<file path="config.mk">
export PLATFORM = asap7
export DESIGN_NAME = seven_seg_scanner
export DESIGN_NICKNAME = d
export VERILOG_FILES = /design/src/rtl/seven_seg_pkg.sv /design/src/rtl/hex7_decode.sv /design/src/rtl/seven_seg_scanner.sv
export SDC_FILE = /design/constraint.sdc
export NUM_CORES = 1
export LEC_CHECK = 0
export BUFFER_PORTS_ARGS = -buffer_cell BUFx2_ASAP7_75t_R
export CAP_MARGIN = 20
export CORE_UTILIZATION = 58
export CORNER = TC
export CTS_BUF_LIST = BUFx16f_ASAP7_75t_R
export CTS_CLUSTER_DIAMETER = 8
export DETAILED_ROUTE_END_ITERATION = 16
export PLACE_DENSITY = 0.87
export SKIP_CTS_REPAIR_TIMING = 1
export SLEW_MARGIN = 10
export SYNTH_ARGS = -nofsm -noshare
export SYNTH_HDL_FRONTEND = slang
export SYNTH_SLANG_ARGS = --single-unit
</file>
<file path="constraint.sdc">
# times in ps, capacitances in fF
create_clock -name clk -period 517 [get_ports clk]
set_input_delay 51.7 -clock clk [delete_from_list [all_inputs] [get_ports clk]]
set_output_delay 51.7 -clock clk [all_outputs]
set_load 1 [all_outputs]
</file>
<file path="src/rtl/seven_seg_pkg.sv">
// Shared 7-segment definitions: segment byte type, common codes and the hex glyph table.
// Bit order is {dp,g,f,e,d,c,b,a}, active-high; pin polarity is applied by each display block.
package seven_seg_pkg;

  typedef logic [7:0] seg_t;

  localparam seg_t SEG_OFF = 8'h00;
  localparam seg_t SEG_DP  = 8'h80;

  function automatic seg_t hex_to_seg(input logic [3:0] nibble);
    seg_t seg;
    case (nibble)
      4'h0: seg = 8'h3F;
      4'h1: seg = 8'h06;
      4'h2: seg = 8'h5B;
      4'h3: seg = 8'h4F;
      4'h4: seg = 8'h66;
      4'h5: seg = 8'h6D;
      4'h6: seg = 8'h7D;
      4'h7: seg = 8'h07;
      4'h8: seg = 8'h7F;
      4'h9: seg = 8'h6F;
      4'hA: seg = 8'h77;
      4'hB: seg = 8'h7C;
      4'hC: seg = 8'h39;
      4'hD: seg = 8'h5E;
      4'hE: seg = 8'h79;
      default: seg = 8'h71;
    endcase
    return seg;
  endfunction

endpackage

</file>
<file path="src/rtl/hex7_decode.sv">
// Combinational hex nibble plus decimal point to active-high segment byte.
module hex7_decode
  import seven_seg_pkg::*;
(
  input  logic [3:0] nibble,
  input  logic       dp,
  output seg_t       seg
);

  assign seg = hex_to_seg(nibble) | (dp ? SEG_DP : SEG_OFF);

endmodule

</file>
<file path="src/rtl/seven_seg_scanner.sv">
// N-digit multiplexed 7-segment scanner with per-frame input snapshot, leading-zero
// suppression, per-digit blanking and PWM brightness on the digit select lines.
module seven_seg_scanner
  import seven_seg_pkg::*;
#(
  parameter int DIGITS         = 4,
  parameter int SLOT_LOG2      = 16,
  parameter int PWM_BITS       = 4,
  parameter int SEG_ACTIVE_LOW = 1,
  parameter int SEL_ACTIVE_LOW = 1
) (
  input  logic                  clk,
  input  logic                  reset_n,
  input  logic [4*DIGITS-1:0]   digits,
  input  logic [DIGITS-1:0]     dp,
  input  logic [DIGITS-1:0]     blank,
  input  logic                  lz_suppress,
  input  logic [PWM_BITS-1:0]   brightness,
  output logic [DIGITS-1:0]     select,
  output logic [7:0]            segments,
  output logic                  frame_start
);

  localparam int IDX_W = (DIGITS > 1) ? $clog2(DIGITS) : 1;

  logic [SLOT_LOG2-1:0] slot_ctr;
  logic [IDX_W-1:0]     idx;

  logic [4*DIGITS-1:0]  snap_digits;
  logic [DIGITS-1:0]    snap_dp;
  logic [DIGITS-1:0]    snap_blank;
  logic                 snap_lz;
  logic [PWM_BITS-1:0]  snap_bright;

  logic                 capture_p0;
  logic [4*DIGITS-1:0]  eff_digits_p0;
  logic [DIGITS-1:0]    eff_dp_p0;
  logic [DIGITS-1:0]    eff_blank_p0;
  logic                 eff_lz_p0;
  logic [PWM_BITS-1:0]  eff_bright_p0;
  logic [DIGITS-1:0]    supp_p0;
  logic [DIGITS-1:0]    dark_p0;
  logic                 seen_nz_p0;
  logic [PWM_BITS-1:0]  phase_p0;
  logic                 lit_p0;
  logic [3:0]           nibble_p0;
  logic                 dot_p0;
  seg_t                 dec_seg_p0;
  logic [DIGITS-1:0]    sel_p0;
  seg_t                 seg_p0;

  logic [DIGITS-1:0]    sel_p1;
  seg_t                 seg_p1;
  logic                 frame_p1;

  // Stage p0: counter state, snapshot bypass on the capture cycle, suppression and PWM compare
  assign capture_p0    = (slot_ctr == '0) && (idx == '0);
  assign eff_digits_p0 = capture_p0 ? digits      : snap_digits;
  assign eff_dp_p0     = capture_p0 ? dp          : snap_dp;
  assign eff_blank_p0  = capture_p0 ? blank       : snap_blank;
  assign eff_lz_p0     = capture_p0 ? lz_suppress : snap_lz;
  assign eff_bright_p0 = capture_p0 ? brightness  : snap_bright;

  always_comb begin
    seen_nz_p0 = 1'b0;
    supp_p0    = '0;
    for (int i = DIGITS - 1; i >= 1; i--) begin
      if (eff_digits_p0[4*i +: 4] != 4'h0) seen_nz_p0 = 1'b1;
      supp_p0[i] = eff_lz_p0 && !seen_nz_p0;
    end
  end

  assign dark_p0   = eff_blank_p0 | supp_p0;
  assign phase_p0  = slot_ctr[SLOT_LOG2-1 -: PWM_BITS];
  assign lit_p0    = !dark_p0[idx] && (phase_p0 < eff_bright_p0);
  assign nibble_p0 = eff_digits_p0[4*idx +: 4];
  assign dot_p0    = eff_dp_p0[idx];

  hex7_decode u_hex7_decode (
    .nibble (nibble_p0),
    .dp     (dot_p0),
    .seg    (dec_seg_p0)
  );

  assign sel_p0 = lit_p0 ? (DIGITS'(1) << idx) : '0;
  assign seg_p0 = lit_p0 ? dec_seg_p0 : SEG_OFF;

  // Stage p1: registered pin drive
  always_ff @(posedge clk) begin
    if (!reset_n) begin
      slot_ctr    <= '0;
      idx         <= '0;
      snap_digits <= '0;
      snap_dp     <= '0;
      snap_blank  <= '1;
      snap_lz     <= 1'b0;
      snap_bright <= '0;
      sel_p1      <= '0;
      seg_p1      <= SEG_OFF;
      frame_p1    <= 1'b0;
    end else begin
      slot_ctr <= slot_ctr + 1'b1;
      if (slot_ctr == '1) begin
        idx <= (idx == IDX_W'(DIGITS - 1)) ? '0 : idx + 1'b1;
      end
      if (capture_p0) begin
        snap_digits <= digits;
        snap_dp     <= dp;
        snap_blank  <= blank;
        snap_lz     <= lz_suppress;
        snap_bright <= brightness;
      end
      sel_p1   <= sel_p0;
      seg_p1   <= seg_p0;
      frame_p1 <= capture_p0;
    end
  end

  assign select      = (SEL_ACTIVE_LOW != 0) ? ~sel_p1 : sel_p1;
  assign segments    = (SEG_ACTIVE_LOW != 0) ? ~seg_p1 : seg_p1;
  assign frame_start = frame_p1;

endmodule

</file>
### Word-level counts from Yosys, hierarchy flattened

Memory sizes are Yosys's and may differ from the RTL's.
Cells that the tools add are included.

* mux-type cells: 14
* shifts and indexed selects: 2
* add/sub/neg operators: 2
* bitwise operators: 4
* eq/ne operators: 2
* order comparisons: 2
* reductions and logical operators: 15

Operators by type and width (number)
* $add A16 B1 Y16 const B: 1
* $eq A16 B16 Y1 const B: 1
* $logic_not A16 Y1: 1
* $mux W16: 1
* $shiftx A16 B5 Y4: 1
* $mux W4: 3
* $reduce_bool A4 Y1: 3
* $mux W8: 1
* $not A8 Y8: 1
* $or A8 B8 Y8: 1
* $mux W1: 6
* $logic_and A1 B1 Y1: 5
* $bmux W1 S2: 2
* $logic_not A1 Y1: 4
* $lt A4 B4 Y1: 1
* $not A4 Y4: 1
* $or A4 B4 Y4: 1
* $shl A1 B2 Y4 const A: 1
* $lt A2 B3 Y1 const B: 1
* $add A2 B1 Y2 const B: 1
* $eq A2 B2 Y1 const B: 1
* $logic_not A2 Y1: 1
* $mux W2: 1
* $reduce_and A2 Y1: 1

* bits of input ports: 31
* register bits after elaboration: 60
* output and inout port bits: 13
* word-level logic and storage cells: 52
* memories kept: 1
* memory bits (read-only): 112

Memory list
* (name not given): depth 16, width 7, rd ports 1, clocked after memory_dff 0, wr ports 0, line seven_seg_pkg.sv:12 `case (nibble)`

### Logic depth before layout (Yosys ltp)

Gate-level depths: netlist of the first run.

* depth after elaboration: 15
* gate-level depth with buffers: 9
* mapped depth without buffers: 8

### Hierarchy

Synthesis of the first run repeated with hierarchy kept, for this count alone.

* cell total of the unflattened synthesis: 348
* area total of the unflattened synthesis: 45.023 um^2

By module, submodules not included
* seven_seg_scanner: instances 1, cells each 313, area an instance 41.451 um^2, sequential area each 17.496 um^2
* hex7_decode: instances 1, cells each 35, area an instance 3.572 um^2, sequential area each 0.000 um^2

### Worst setup path before layout of the first run

Ideal clock, no wire load.

* kind: flip-flop to flip-flop
* from: register slot_ctr[0]
* to: register idx[1]
* buffers on the path: 0
* required time: 499.7 ps
* arrival time: 379.6 ps
* slack: 120.1 ps
* setup time: 17.3 ps
* cell stages (with the launch flop): 9
* period minus slack after synthesis: 396.9 ps
* cells stage by stage: DFFHQNx1 OR5x1 OR3x1 OR4x1 OR3x1 OR4x1 OR3x1 XNOR2x1 AND2x2

* word-level cells in the longest chain between the ends: 1

Ends and longest elaborated chain
* start: declaration: line seven_seg_scanner.sv:26 `logic [SLOT_LOG2-1:0] slot_ctr;`
* start signal: assignment: line seven_seg_scanner.sv:102 `slot_ctr <= slot_ctr + 1'b1;`
* $eq A16 B16 Y1: line seven_seg_scanner.sv:103 `if (slot_ctr == '1) begin`
* end signal: assignment: line seven_seg_scanner.sv:104 `idx <= (idx == IDX_W'(DIGITS - 1)) ? '0 : idx + 1'b1;`
* end: declaration: line seven_seg_scanner.sv:27 `logic [IDX_W-1:0] idx;`

Every way passes these cells.
A chain may end at the register's enable or synchronous reset.

### Final worst setup path of the first run

* from: register slot_ctr[15]
* to: register seg_p1[2]

* word-level cells in the longest chain between the ends: 15
* elaborated cells on any way between the ends: 28
* classes of those cells: 1 x order compare; 1 x shift; 9 x mux; 2 x bitwise; 14 x reduce/logical; 1 x memory

Ends and longest elaborated chain
* $logic_not A16 Y1: line seven_seg_scanner.sv:57 `assign capture_p0 = (slot_ctr == '0) && (idx == '0);`
* $logic_and A1 B1 Y1: line seven_seg_scanner.sv:57
* $mux W16
* $reduce_bool A4 Y1: line seven_seg_scanner.sv:68 `if (eff_digits_p0[4*i +: 4] != 4'h0) seen_nz_p0 = 1'b1;`
* $mux W1 (3 in series): line seven_seg_scanner.sv:68
* $logic_not A1 Y1: line seven_seg_scanner.sv:69 `supp_p0[i] = eff_lz_p0 && !seen_nz_p0;`
* $logic_and A1 B1 Y1: line seven_seg_scanner.sv:69
* $or A4 B4 Y4: line seven_seg_scanner.sv:73 `assign dark_p0 = eff_blank_p0 | supp_p0;`
* $bmux W1 S2: line seven_seg_scanner.sv:75 `assign lit_p0 = !dark_p0[idx] && (phase_p0 < eff_bright_p0);`
* $mux W1 (implied by the code): line seven_seg_scanner.sv:75
* $logic_not A1 Y1: line seven_seg_scanner.sv:75
* $logic_and A1 B1 Y1: line seven_seg_scanner.sv:75
* $reduce_and A2 Y1 (no source line)
* end signal: assignment: line seven_seg_scanner.sv:114 `seg_p1 <= seg_p0;`
* end: declaration: line seven_seg_scanner.sv:53 `seg_t seg_p1;`

Several ways; a longest one is shown, not always the timed one. The select of a mux whose other input is x is not followed.

==> impl_metrics.tcl, run 1 <==
set metrics [dict create \
    synthFlopType "DFFHQNx1" \
    firstDrtPassIters 4 \
    htree_levels 3 \
    synth_compound_area_frac 0.176 \
    holdWs_ps 40.0 \
    syn-cell-area_um2 41.9 \
    syn_inst 323 \
    drt-initial-drc-count 86 \
    layout-drive-gt1-share 0.368 \
    tns_ps 0 \
    peakVddDrop_mv 2.86 \
    synth_comb_area_leader "simple AND/OR/NAND/NOR gates" \
    antenna_left 0 \
    clock_latency_ps 46 \
    synthAdderAreaFrac 0.0125 \
    slew_headroom 0.508 \
    critPathKind "reg2reg" \
    stdcell_area_um2 49.3 \
    die_h_um 10.5 \
    wire_per_inst_um 1.69 \
    synthToLayoutAreaGrowth_pct 17.7 \
    yosysWarnings 1 \
    crit_path_start_kind "register" \
    antenna_cells 0 \
    start_util 0.594 \
    row_count 31 \
    portBuffers 43 \
    clock.fmax_mhz 2210 \
    dieArea_um2 110 \
    core-area_um2 70.5 \
    grt_overflow 0 \
    yosysSeqAreaShare 0.418 \
    maxCapViolCount 0 \
    synth_fp_nets 354 \
    rsz0062_at_grt "no" \
    min_path_type "in2reg" \
    dieWidth_um 10.5 \
    finalMaxSlewViolations 0 \
    p_leak_nw 44.4 \
    hpwl_um 538 \
    synth.most_common_cell "DFFHQNx1" \
    async_flop_share 0 \
    grt_pass1_vias 2805 \
    routed_via_density 7.04 \
    route.detailed.drc 0 \
    yosysTopAreaCell "DFFHQNx1" \
    synthXorXnorAreaFrac 0.0195 \
    placed_cell_area_um2 46.1 \
    clock_tree.buffer_depth 2 \
    end_kind "register" \
    netlist_top_cells_area "DFFHQNx1 42%, OA211x2 8.6%, NAND2x1 7.5%, OR3x1 5.8%, AND3x1 5.6%" \
    wl_um 730 \
    nets 397 \
    grt_pass1_wl_um 1220 \
    setup-violations-final 0 \
    synth.distinct_cells 25 \
    gp_congestion 0.571 \
    synth-seq-cells 60 \
    clock-root-buffer "BUFx16f" \
    total_power_uw 417 \
    hold_violations 0 \
    cts_tree "built" \
    clk_pin_slew_worst_paths_ps 9 \
    worst_ep_arrival_time_ps 491 \
    nFillCells 351 \
    numCtsBuffers 9 \
    cellPowerDensity_mw_per_mm2 8460 \
    final.min_clock_period_ps 453 \
    worst_pin_slew_ps 157 \
    skew_ps 3.34 \
    synth_top_area_share 0.418 \
    synth_common_cells "60 x DFFHQNx1, 36 x NAND2x1, 31 x OA211x2, 28 x OR3x1, 27 x AND3x1" \
    yosys.area_share.simple 0.327 \
    boundaryPins 44 \
    cp.required_ps 555 \
    fin_crit_sh 0.876 \
    grt_max_degree 46 \
    synth_area_per_cell_um2 0.130 \
    num_vias 3040 \
    critPathMaxFanout 16 \
    grt_usage 0.0858 \
    cts_num_sinks 60 \
    outcome "complete, no violations" \
]
## sequential cells by signal (all words and copies together), names as in the netlist
| name | count |
|---|---|
| idx | 2 |
| sel_p1 | 4 |
| snap_lz | 1 |
| frame_start | 1 |
| snap_blank | 4 |
| snap_digits | 16 |
| slot_ctr | 16 |
| snap_bright | 4 |
| seg_p1 | 8 |
| snap_dp | 4 |
## where the power goes
| group | leakage (nW) | internal [mW] | switching, mW | total, mW |
|---|---|---|---|---|
| Sequential | 13.4 | 0.155 | 0.00602 | 0.161 |
| Clock | 4.86 | 0.121 | 0.0602 | 0.181 |
| Combinational | 26.1 | 0.0372 | 0.0372 | 0.0745 |
| Total | 44.4 | 0.313 | 0.103 | 0.417 |
## layout by cell type (no fill, tap or decap), types with 6 or more instances in the layout
cell type  instances
OA211x2           31
BUFx2             43
OR4x1              6
OA21x2            10
AO21x1            19
AND4x1             6
AND2x2            19
NOR2x1            10
OR2x2              8
AND3x1            27
INVx1             23
NAND2x1           36
OR3x1             28
DFFHQNx1          60
BUFx16f            9
## kinds of logic after synthesis
family,Yosys count
AOI/OAI and AO/OA,69
xor gates and xnor gates,5
adders and majority gates,4
buffers and inverters,36
DFF,60
and+or+nand+nor,149
## path summary, 6_finish.rpt
kind                                startpoint         endpoint  slack (ps)  depth (start not counted)
worst min-delay path                digits[10]  snap_digits[10]          40                          2
worst min register to register  snap_digits[0]   snap_digits[0]          66                          2
worst max register to register    slot_ctr[15]        seg_p1[2]          64                          8
worst max-delay path              slot_ctr[15]        seg_p1[2]          64                          8
## per-stage QoR
step,worst slack [ps],util,std cells
finish,64.2,0.699,432
global route,52.3,0.699,432
CTS,69.0,0.699,432
detailed placement,74.2,0.654,417
global placement,82.4,0.654,417
floorplan,120,-,323
## final cells by class
| cell class | instances | area, um2 | area share |
|---|---|---|---|
| multi-input combinational | 227 | 22.4 | 0.454 |
| sequential | 60 | 17.5 | 0.355 |
| timing repair buffer | 47 | 3.48 | 0.0707 |
| clock buffer | 9 | 2.89 | 0.0585 |
| tap | 62 | 1.81 | 0.0367 |
| inverter | 21 | 0.919 | 0.0186 |
| clock inverter | 6 | 0.321 | 0.00651 |
## worst max-delay path: stages, from the launching register on
cell and delay (ps):
DFFHQNx1 73, AND4x1 47, AND3x1 71, NAND2x1 55
AO21x1 39, MAJx2 31, OA211x2 37, AND3x1 36
OA211x2 51
## per-layer routing
layer,up-vias,global-route usage,wire length (um)
M1,1221,-,-
M2,1608,0.192,289
M3,175,0.161,337
M4,36,0.0253,68
M5,0,0.0428,35
M6,0,0,0
M7,-,0,0
Note: power is estimated with default switching activity, not from simulation.
==> inputs of run 2 (changes only) <==
==> constraint.sdc (replaced) <==
# times in ps, capacitances in fF
create_clock -name clk -period 420 [get_ports clk]
set_input_delay 42 -clock clk [delete_from_list [all_inputs] [get_ports clk]]
set_output_delay 42 -clock clk [all_outputs]
set_load 1 [all_outputs]
==> run 2 against run 1 <==
  * Routed wire length is 3.8% higher
  * Final area up 1.7%
  * Die area unchanged
  * Core utilization grew 1.2 points
  * Critical path depth unchanged
  * Setup slack got worse by 52 ps
  * Maximum frequency up 11%
  * Via count fell by 0.33%
  * Sequential share of layout area decreased by 0.61 points
==> impl_metrics.tcl, run 2 (same netlist as run 1, synthesis figures left out) <==
set metrics [dict create \
    final_common_cell "DFFHQNx1" \
    worstHoldStart "dp[1]" \
    dieWidth_um 10.5 \
    dp_cells 426 \
    m3_usage 0.176 \
    critical_path.slowest_cell "OR5x1" \
    reg_top3 "slot_ctr x16, snap_digits x16, seg_p1 x8" \
    critPathMaxFanout 5 \
    cp_top_family "simple AND/OR/NAND/NOR gates" \
    synthToLayoutAreaGrowth_pct 19.7 \
    clock_tree.buffer_depth 2 \
    crit_top_cell "OR3x1" \
    grt_pass1_wl_um 1260 \
    crit_buf_inv 0 \
    critPathMaxStageDelay_ps 63 \
    nFillCells 341 \
    peakVddDrop_mv 4.04 \
    critPathKind "reg2reg" \
    start_util 0.594 \
    grt_overflow 0 \
    dieArea_um2 110 \
    r2r_slack_ps 13 \
    reg2reg_depth 8 \
    boundaryPins 44 \
    dp_worst_setup_slack_ps 6.99 \
    finalMaxSlewViolations 0 \
    skew_ps 3.20 \
    setup-violations-final 0 \
    wire_per_inst_um 1.72 \
    p_leak_nw 46.0 \
    most-common-layout-cells "60 x DFFHQNx1, 43 x BUFx2, 36 x NAND2x1, 31 x OA211x2, 28 x OR3x1" \
    crit_path_start_kind "register" \
    hold_end "snap_dp[1]" \
    row_count 31 \
    final_cells 441 \
    clock.fmax_mhz 2450 \
    min_path_type "in2reg" \
    tns_ps 0 \
    outcome "complete, no violations" \
    grt_pass1_vias 2877 \
    r2r_start "slot_ctr[4]" \
    drt-initial-drc-count 77 \
    setup_ws_ps 12.6 \
    antenna_cells 0 \
    htree_levels 3 \
    core-area_um2 70.5 \
    rsz0062_at_grt "no" \
    route.detailed.drc 0 \
    m4_usage 0.0386 \
    fin_util 0.712 \
    worst_ep_arrival_time_ps 439 \
    worst_pin_slew_ps 104 \
    num_vias 3030 \
    antenna_left 0 \
    firstDrtPassIters 4 \
    final.min_clock_period_ps 407 \
    portBuffers 43 \
    clock-root-buffer "BUFx16f" \
    wl_um 758 \
    numCtsBuffers 9 \
    hpwl_um 556 \
    routed_via_density 6.87 \
    grt_max_degree 45 \
    clock_latency_ps 46 \
    maxCapViolCount 0 \
    cp.required_ps 452 \
    die_h_um 10.5 \
    top_usage_layer "M2" \
    cellPowerDensity_mw_per_mm2 10300 \
    m2_usage 0.184 \
    hold_depth 2 \
    layout-drive-gt1-share 0.385 \
    cts_tree "built" \
    rr_endpoint "idx[1]" \
    clk_pin_slew_worst_paths_ps 10 \
    hold_violations 0 \
    cts_num_sinks 60 \
    end_kind "register" \
    nets 406 \
    gp_congestion 0.578 \
    slew_headroom 0.676 \
    fin_crit_sh 0.970 \
    path_cells "OR5x1 > OR3x1 > OR4x1 > OR3x1 > OR4x1 > OR3x1 > XNOR2x1 > AND2x2" \
    grt_usage 0.0887 \
]
-- run 2: worst register-to-register path, delay by kind of cell (launching register included) --
kind             cells  stage delay, ps
AND/OR/NAND/NOR      7             323
flip-flops           1              56
XOR/XNOR             1              14
-- run 2: worst max path at each step --
stage                     cells after the start   startpoint     end  slack (ps)
final                                         8  slot_ctr[4]  idx[1]          13
after global routing                          8  slot_ctr[4]  idx[1]           3
after CTS                                     8  slot_ctr[3]  idx[1]          10
after detailed placement                      8  slot_ctr[3]  idx[1]           7
after global placement                        8  slot_ctr[3]  idx[1]          15
after floorplan                               8  slot_ctr[0]  idx[1]          23
-- run 2: per-stage QoR --
step / cell area (um2) / total power [mW] / hold WS, ps
floorplan: 41.9 / 0.278 / 61.0
finish: 50.2 / 0.517 / 29.6
global route: 50.2 / 0.528 / 28.5
CTS: 50.2 / 0.518 / 29.8
detailed placement: 46.9 / 0.294 / 66.5
global placement: 46.9 / 0.293 / 64.4
-- run 2: layer usage --
| metal | wire, um | share of wire |
|---|---|---|
| M7 | 0 | 0 |
| M6 | 0 | 0 |
| M5 | 28 | 0.037 |
| M4 | 85 | 0.11 |
| M3 | 369 | 0.49 |
| M2 | 275 | 0.36 |
-- run 2: area by class of cell --
cell class | count | area [um2] | share of cell area
Clock buffer | 9 | 2.89 | 0.0575
Clock inverter | 6 | 0.335 | 0.00668
Inverter | 21 | 0.919 | 0.0183
Multi-Input combinational cell | 227 | 22.4 | 0.446
Sequential cell | 60 | 17.5 | 0.349
Tap cell | 62 | 1.81 | 0.0360
Timing Repair Buffer | 56 | 4.33 | 0.0863
-- run 2: power breakdown --
group	internal (mW)	switching [mW]	total [mW]
sequential	0.191	0.00667	0.197
clock	0.149	0.0761	0.226
combinational	0.0477	0.0466	0.0943
==> inputs of run 3 (changes only) <==
--- a/config.mk
+++ b/config.mk
@@ -12,9 +12,11 @@
 export CTS_BUF_LIST = BUFx16f_ASAP7_75t_R
 export CTS_CLUSTER_DIAMETER = 8
 export DETAILED_ROUTE_END_ITERATION = 16
-export PLACE_DENSITY = 0.87
+export PLACE_DENSITY = 0.86
 export SKIP_CTS_REPAIR_TIMING = 1
 export SLEW_MARGIN = 10
 export SYNTH_ARGS = -nofsm -noshare
 export SYNTH_HDL_FRONTEND = slang
+export SYNTH_HIERARCHICAL = 1
+export SYNTH_MINIMUM_KEEP_SIZE = 0
 export SYNTH_SLANG_ARGS = --single-unit
==> run 3 against run 2 <==
  * Setup slack got worse by 5.0 ps
  * Hold slack gained 0.28 ps
  * Routed wire length rose by 17%
  * Via count rose by 13%
  * Core utilization rose by 1.7 points
  * Area after synthesis grew 7.4%
  * Sequential share of layout area down 3.1 points
  * Final area grew 9.7%
==> impl_metrics.tcl, run 3 <==
set metrics [dict create \
    p_clk_frac 0.457 \
    worstHoldStart "brightness[0]" \
    clk_pin_slew_worst_paths_ps 10 \
    htree_levels 3 \
    die_h_um 10.8 \
    end_kind "register" \
    nets 441 \
    nFillCells 387 \
    clock.fmax_mhz 2420 \
    cts_tree "built" \
    hpwl_um 613 \
    reg2reg_depth 11 \
    worst_ep_arrival_time_ps 453 \
    row_count 32 \
    cts_num_sinks 60 \
    worst_pin_slew_ps 124 \
    power_frac_seq 0.335 \
    core-area_um2 75.6 \
    placed_cell_area_um2 50.7 \
    critPathMaxFanout 17 \
    synth.most_common_cell "DFFHQNx1" \
    skew_ps 3.21 \
    clock_latency_ps 46 \
    dieWidth_um 10.8 \
    outcome "complete, no violations" \
    numCtsBuffers 9 \
    rsz0062_at_grt "no" \
    routed_via_density 7.14 \
    gp_congestion 0.542 \
    antenna_cells 0 \
    reg_top3 "slot_ctr x16, snap_digits x16, seg_p1 x8" \
    synth_top_area_share 0.389 \
    dr_wl_m3_um 430 \
    clock-root-buffer "BUFx16f" \
    switching_share 0.256 \
    maxCapViolCount 0 \
    layout-drive-gt1-share 0.443 \
    dieArea_um2 117 \
    final.min_clock_period_ps 412 \
    grt_overflow 0 \
    cellPowerDensity_mw_per_mm2 10600 \
    fin_util 0.728 \
    crit_path_start_kind "register" \
    wl_um 884 \
    syn_inst 348 \
    antenna_left 0 \
    stdcell_area_um2 55.1 \
    r2r_slack_ps 8 \
    portBuffers 43 \
    async_flop_share 0 \
    synthToLayoutAreaGrowth_pct 22.3 \
    p_comb_frac 0.209 \
    yosysTopAreaCell "DFFHQNx1" \
    cp.required_ps 461 \
    drt-initial-drc-count 72 \
    boundaryPins 44 \
    start_util 0.596 \
    yosysSeqAreaShare 0.389 \
    wl_m2_um 312 \
    p_int_uw 434 \
    rr_endpoint "seg_p1[3]" \
    most-common-layout-cells "60 x DFFHQNx1, 43 x BUFx2, 32 x AND2x2, 29 x AO21x1, 29 x OA211x2" \
    netlist_top_cells_area "DFFHQNx1 39%, OA211x2 7.5%, AND2x2 6.4%, AO21x1 5.6%, NAND2x1 5.4%" \
    wl_m4_um 105 \
    route.detailed.drc 0 \
    grt_max_degree 49 \
    peakVddDrop_mv 3.89 \
    hold_end "snap_bright[0]" \
    synth_fp_nets 379 \
    yosysWarnings 33 \
    slew_headroom 0.612 \
    fin_crit_sh 0.982 \
    synth_common_cells "60 x DFFHQNx1, 33 x AND2x2, 29 x AO21x1, 29 x OA211x2, 28 x NAND2x1" \
    synth-seq-cells 60 \
    synth_area_per_cell_um2 0.129 \
    synthFlopType "DFFHQNx1" \
    grt_pass1_vias 3190 \
    setup-violations-final 0 \
    final_common_cell "DFFHQNx1" \
    hold_depth 2 \
    grt_usage 0.0968 \
    finalMaxSlewViolations 0 \
    r2r_start "slot_ctr[7]" \
    synth.distinct_cells 34 \
    grt_pass1_wl_um 1420 \
    critPathKind "reg2reg" \
    hold_violations 0 \
    syn-cell-area_um2 45.0 \
    firstDrtPassIters 4 \
    wire_per_inst_um 1.85 \
    net-switching-power_uw 150 \
    p_leak_nw 52.1 \
    num_vias 3418 \
    clock_tree.buffer_depth 2 \
    min_path_type "in2reg" \
]
-- run 3: cell count changes after synthesis, moves of 4 or more --
cell     previous run  this run
AND2x2             19        33
AO21x1             19        29
AO221x1             0         4
NAND2x1            36        28
OR3x1              28        16
OR4x1               6        13
-- run 3: final cells by class --
cell class	instances	area, um2	area share
flip-flops and latches	60	17.5	0.318
repair buffers	71	5.64	0.102
clock buffers	11	3.53	0.0641
inverters	24	1.17	0.0212
clock inverters	5	0.350	0.00636
multi-input cells	244	25.0	0.454
well taps	64	1.87	0.0339
-- run 3: power groups by stage --
stage          sequential, mW  clock (mW)  combinational, mW
2_1_floorplan           0.199           0              0.103
3_3_place_gp            0.199           0              0.115
3_5_place_dp            0.199           0              0.117
4_1_cts                 0.195       0.268              0.118
5_1_grt                 0.196       0.273              0.127
6_report                0.195       0.267              0.122
-- run 3: stage by stage --
stage	std cells	setup WS (ps)	setup TNS, ps	total power, mW	hold WS [ps]
after floorplan	348	-3.89	-9.79	0.303	61.4
after global placement	460	15.3	0	0.314	62.9
after detailed placement	460	9.92	0	0.316	63.6
after CTS	476	0.683	0	0.581	29.5
after global routing	479	1.17	0	0.596	29.8
final	479	7.58	0	0.584	29.8
-- run 3: worst max path at each step --
stage / startpoint / end / depth (start not counted) / slack [ps]
after CTS: slot_ctr[9] / seg_p1[3] / 11 / 0.7
after global placement: slot_ctr[10] / seg_p1[3] / 11 / 15
after floorplan: slot_ctr[12] / seg_p1[1] / 14 / -4
after global routing: slot_ctr[7] / seg_p1[3] / 11 / 1
final: slot_ctr[7] / seg_p1[3] / 11 / 8
after detailed placement: slot_ctr[0] / seg_p1[3] / 11 / 10
-- run 3: kinds of logic after synthesis --
| family | synth area share |
|---|---|
| buffers and inverters | 0.0654 |
| adders and majority gates | 0.00583 |
| and+or+nand+nor | 0.298 |
| xor gates and xnor gates | 0.0181 |
| AOI/OAI and AO/OA | 0.224 |
| DFF | 0.389 |
-- run 3: critical path, stage by stage, from the launching register on --
cell	delay [ps]
DFFHQNx1	59
AND4x1	41
AND2x2	36
AND2x6	37
NOR2x1	14
AO21x1	26
AO21x1	23
AO222x2	52
OR3x1	32
OA211x2	36
OR3x1	27
AND2x2	20
-- run 3: per-layer routing --
| metal | part of all wire | up-vias | track usage |
|---|---|---|---|
| M7 | 0 | - | 0 |
| M6 | 0 | 0 | 0 |
| M5 | 0.041 | 0 | 0.0378 |
| M4 | 0.12 | 40 | 0.0339 |
| M3 | 0.49 | 213 | 0.189 |
| M2 | 0.35 | 1805 | 0.212 |
| M1 | - | 1360 | - |
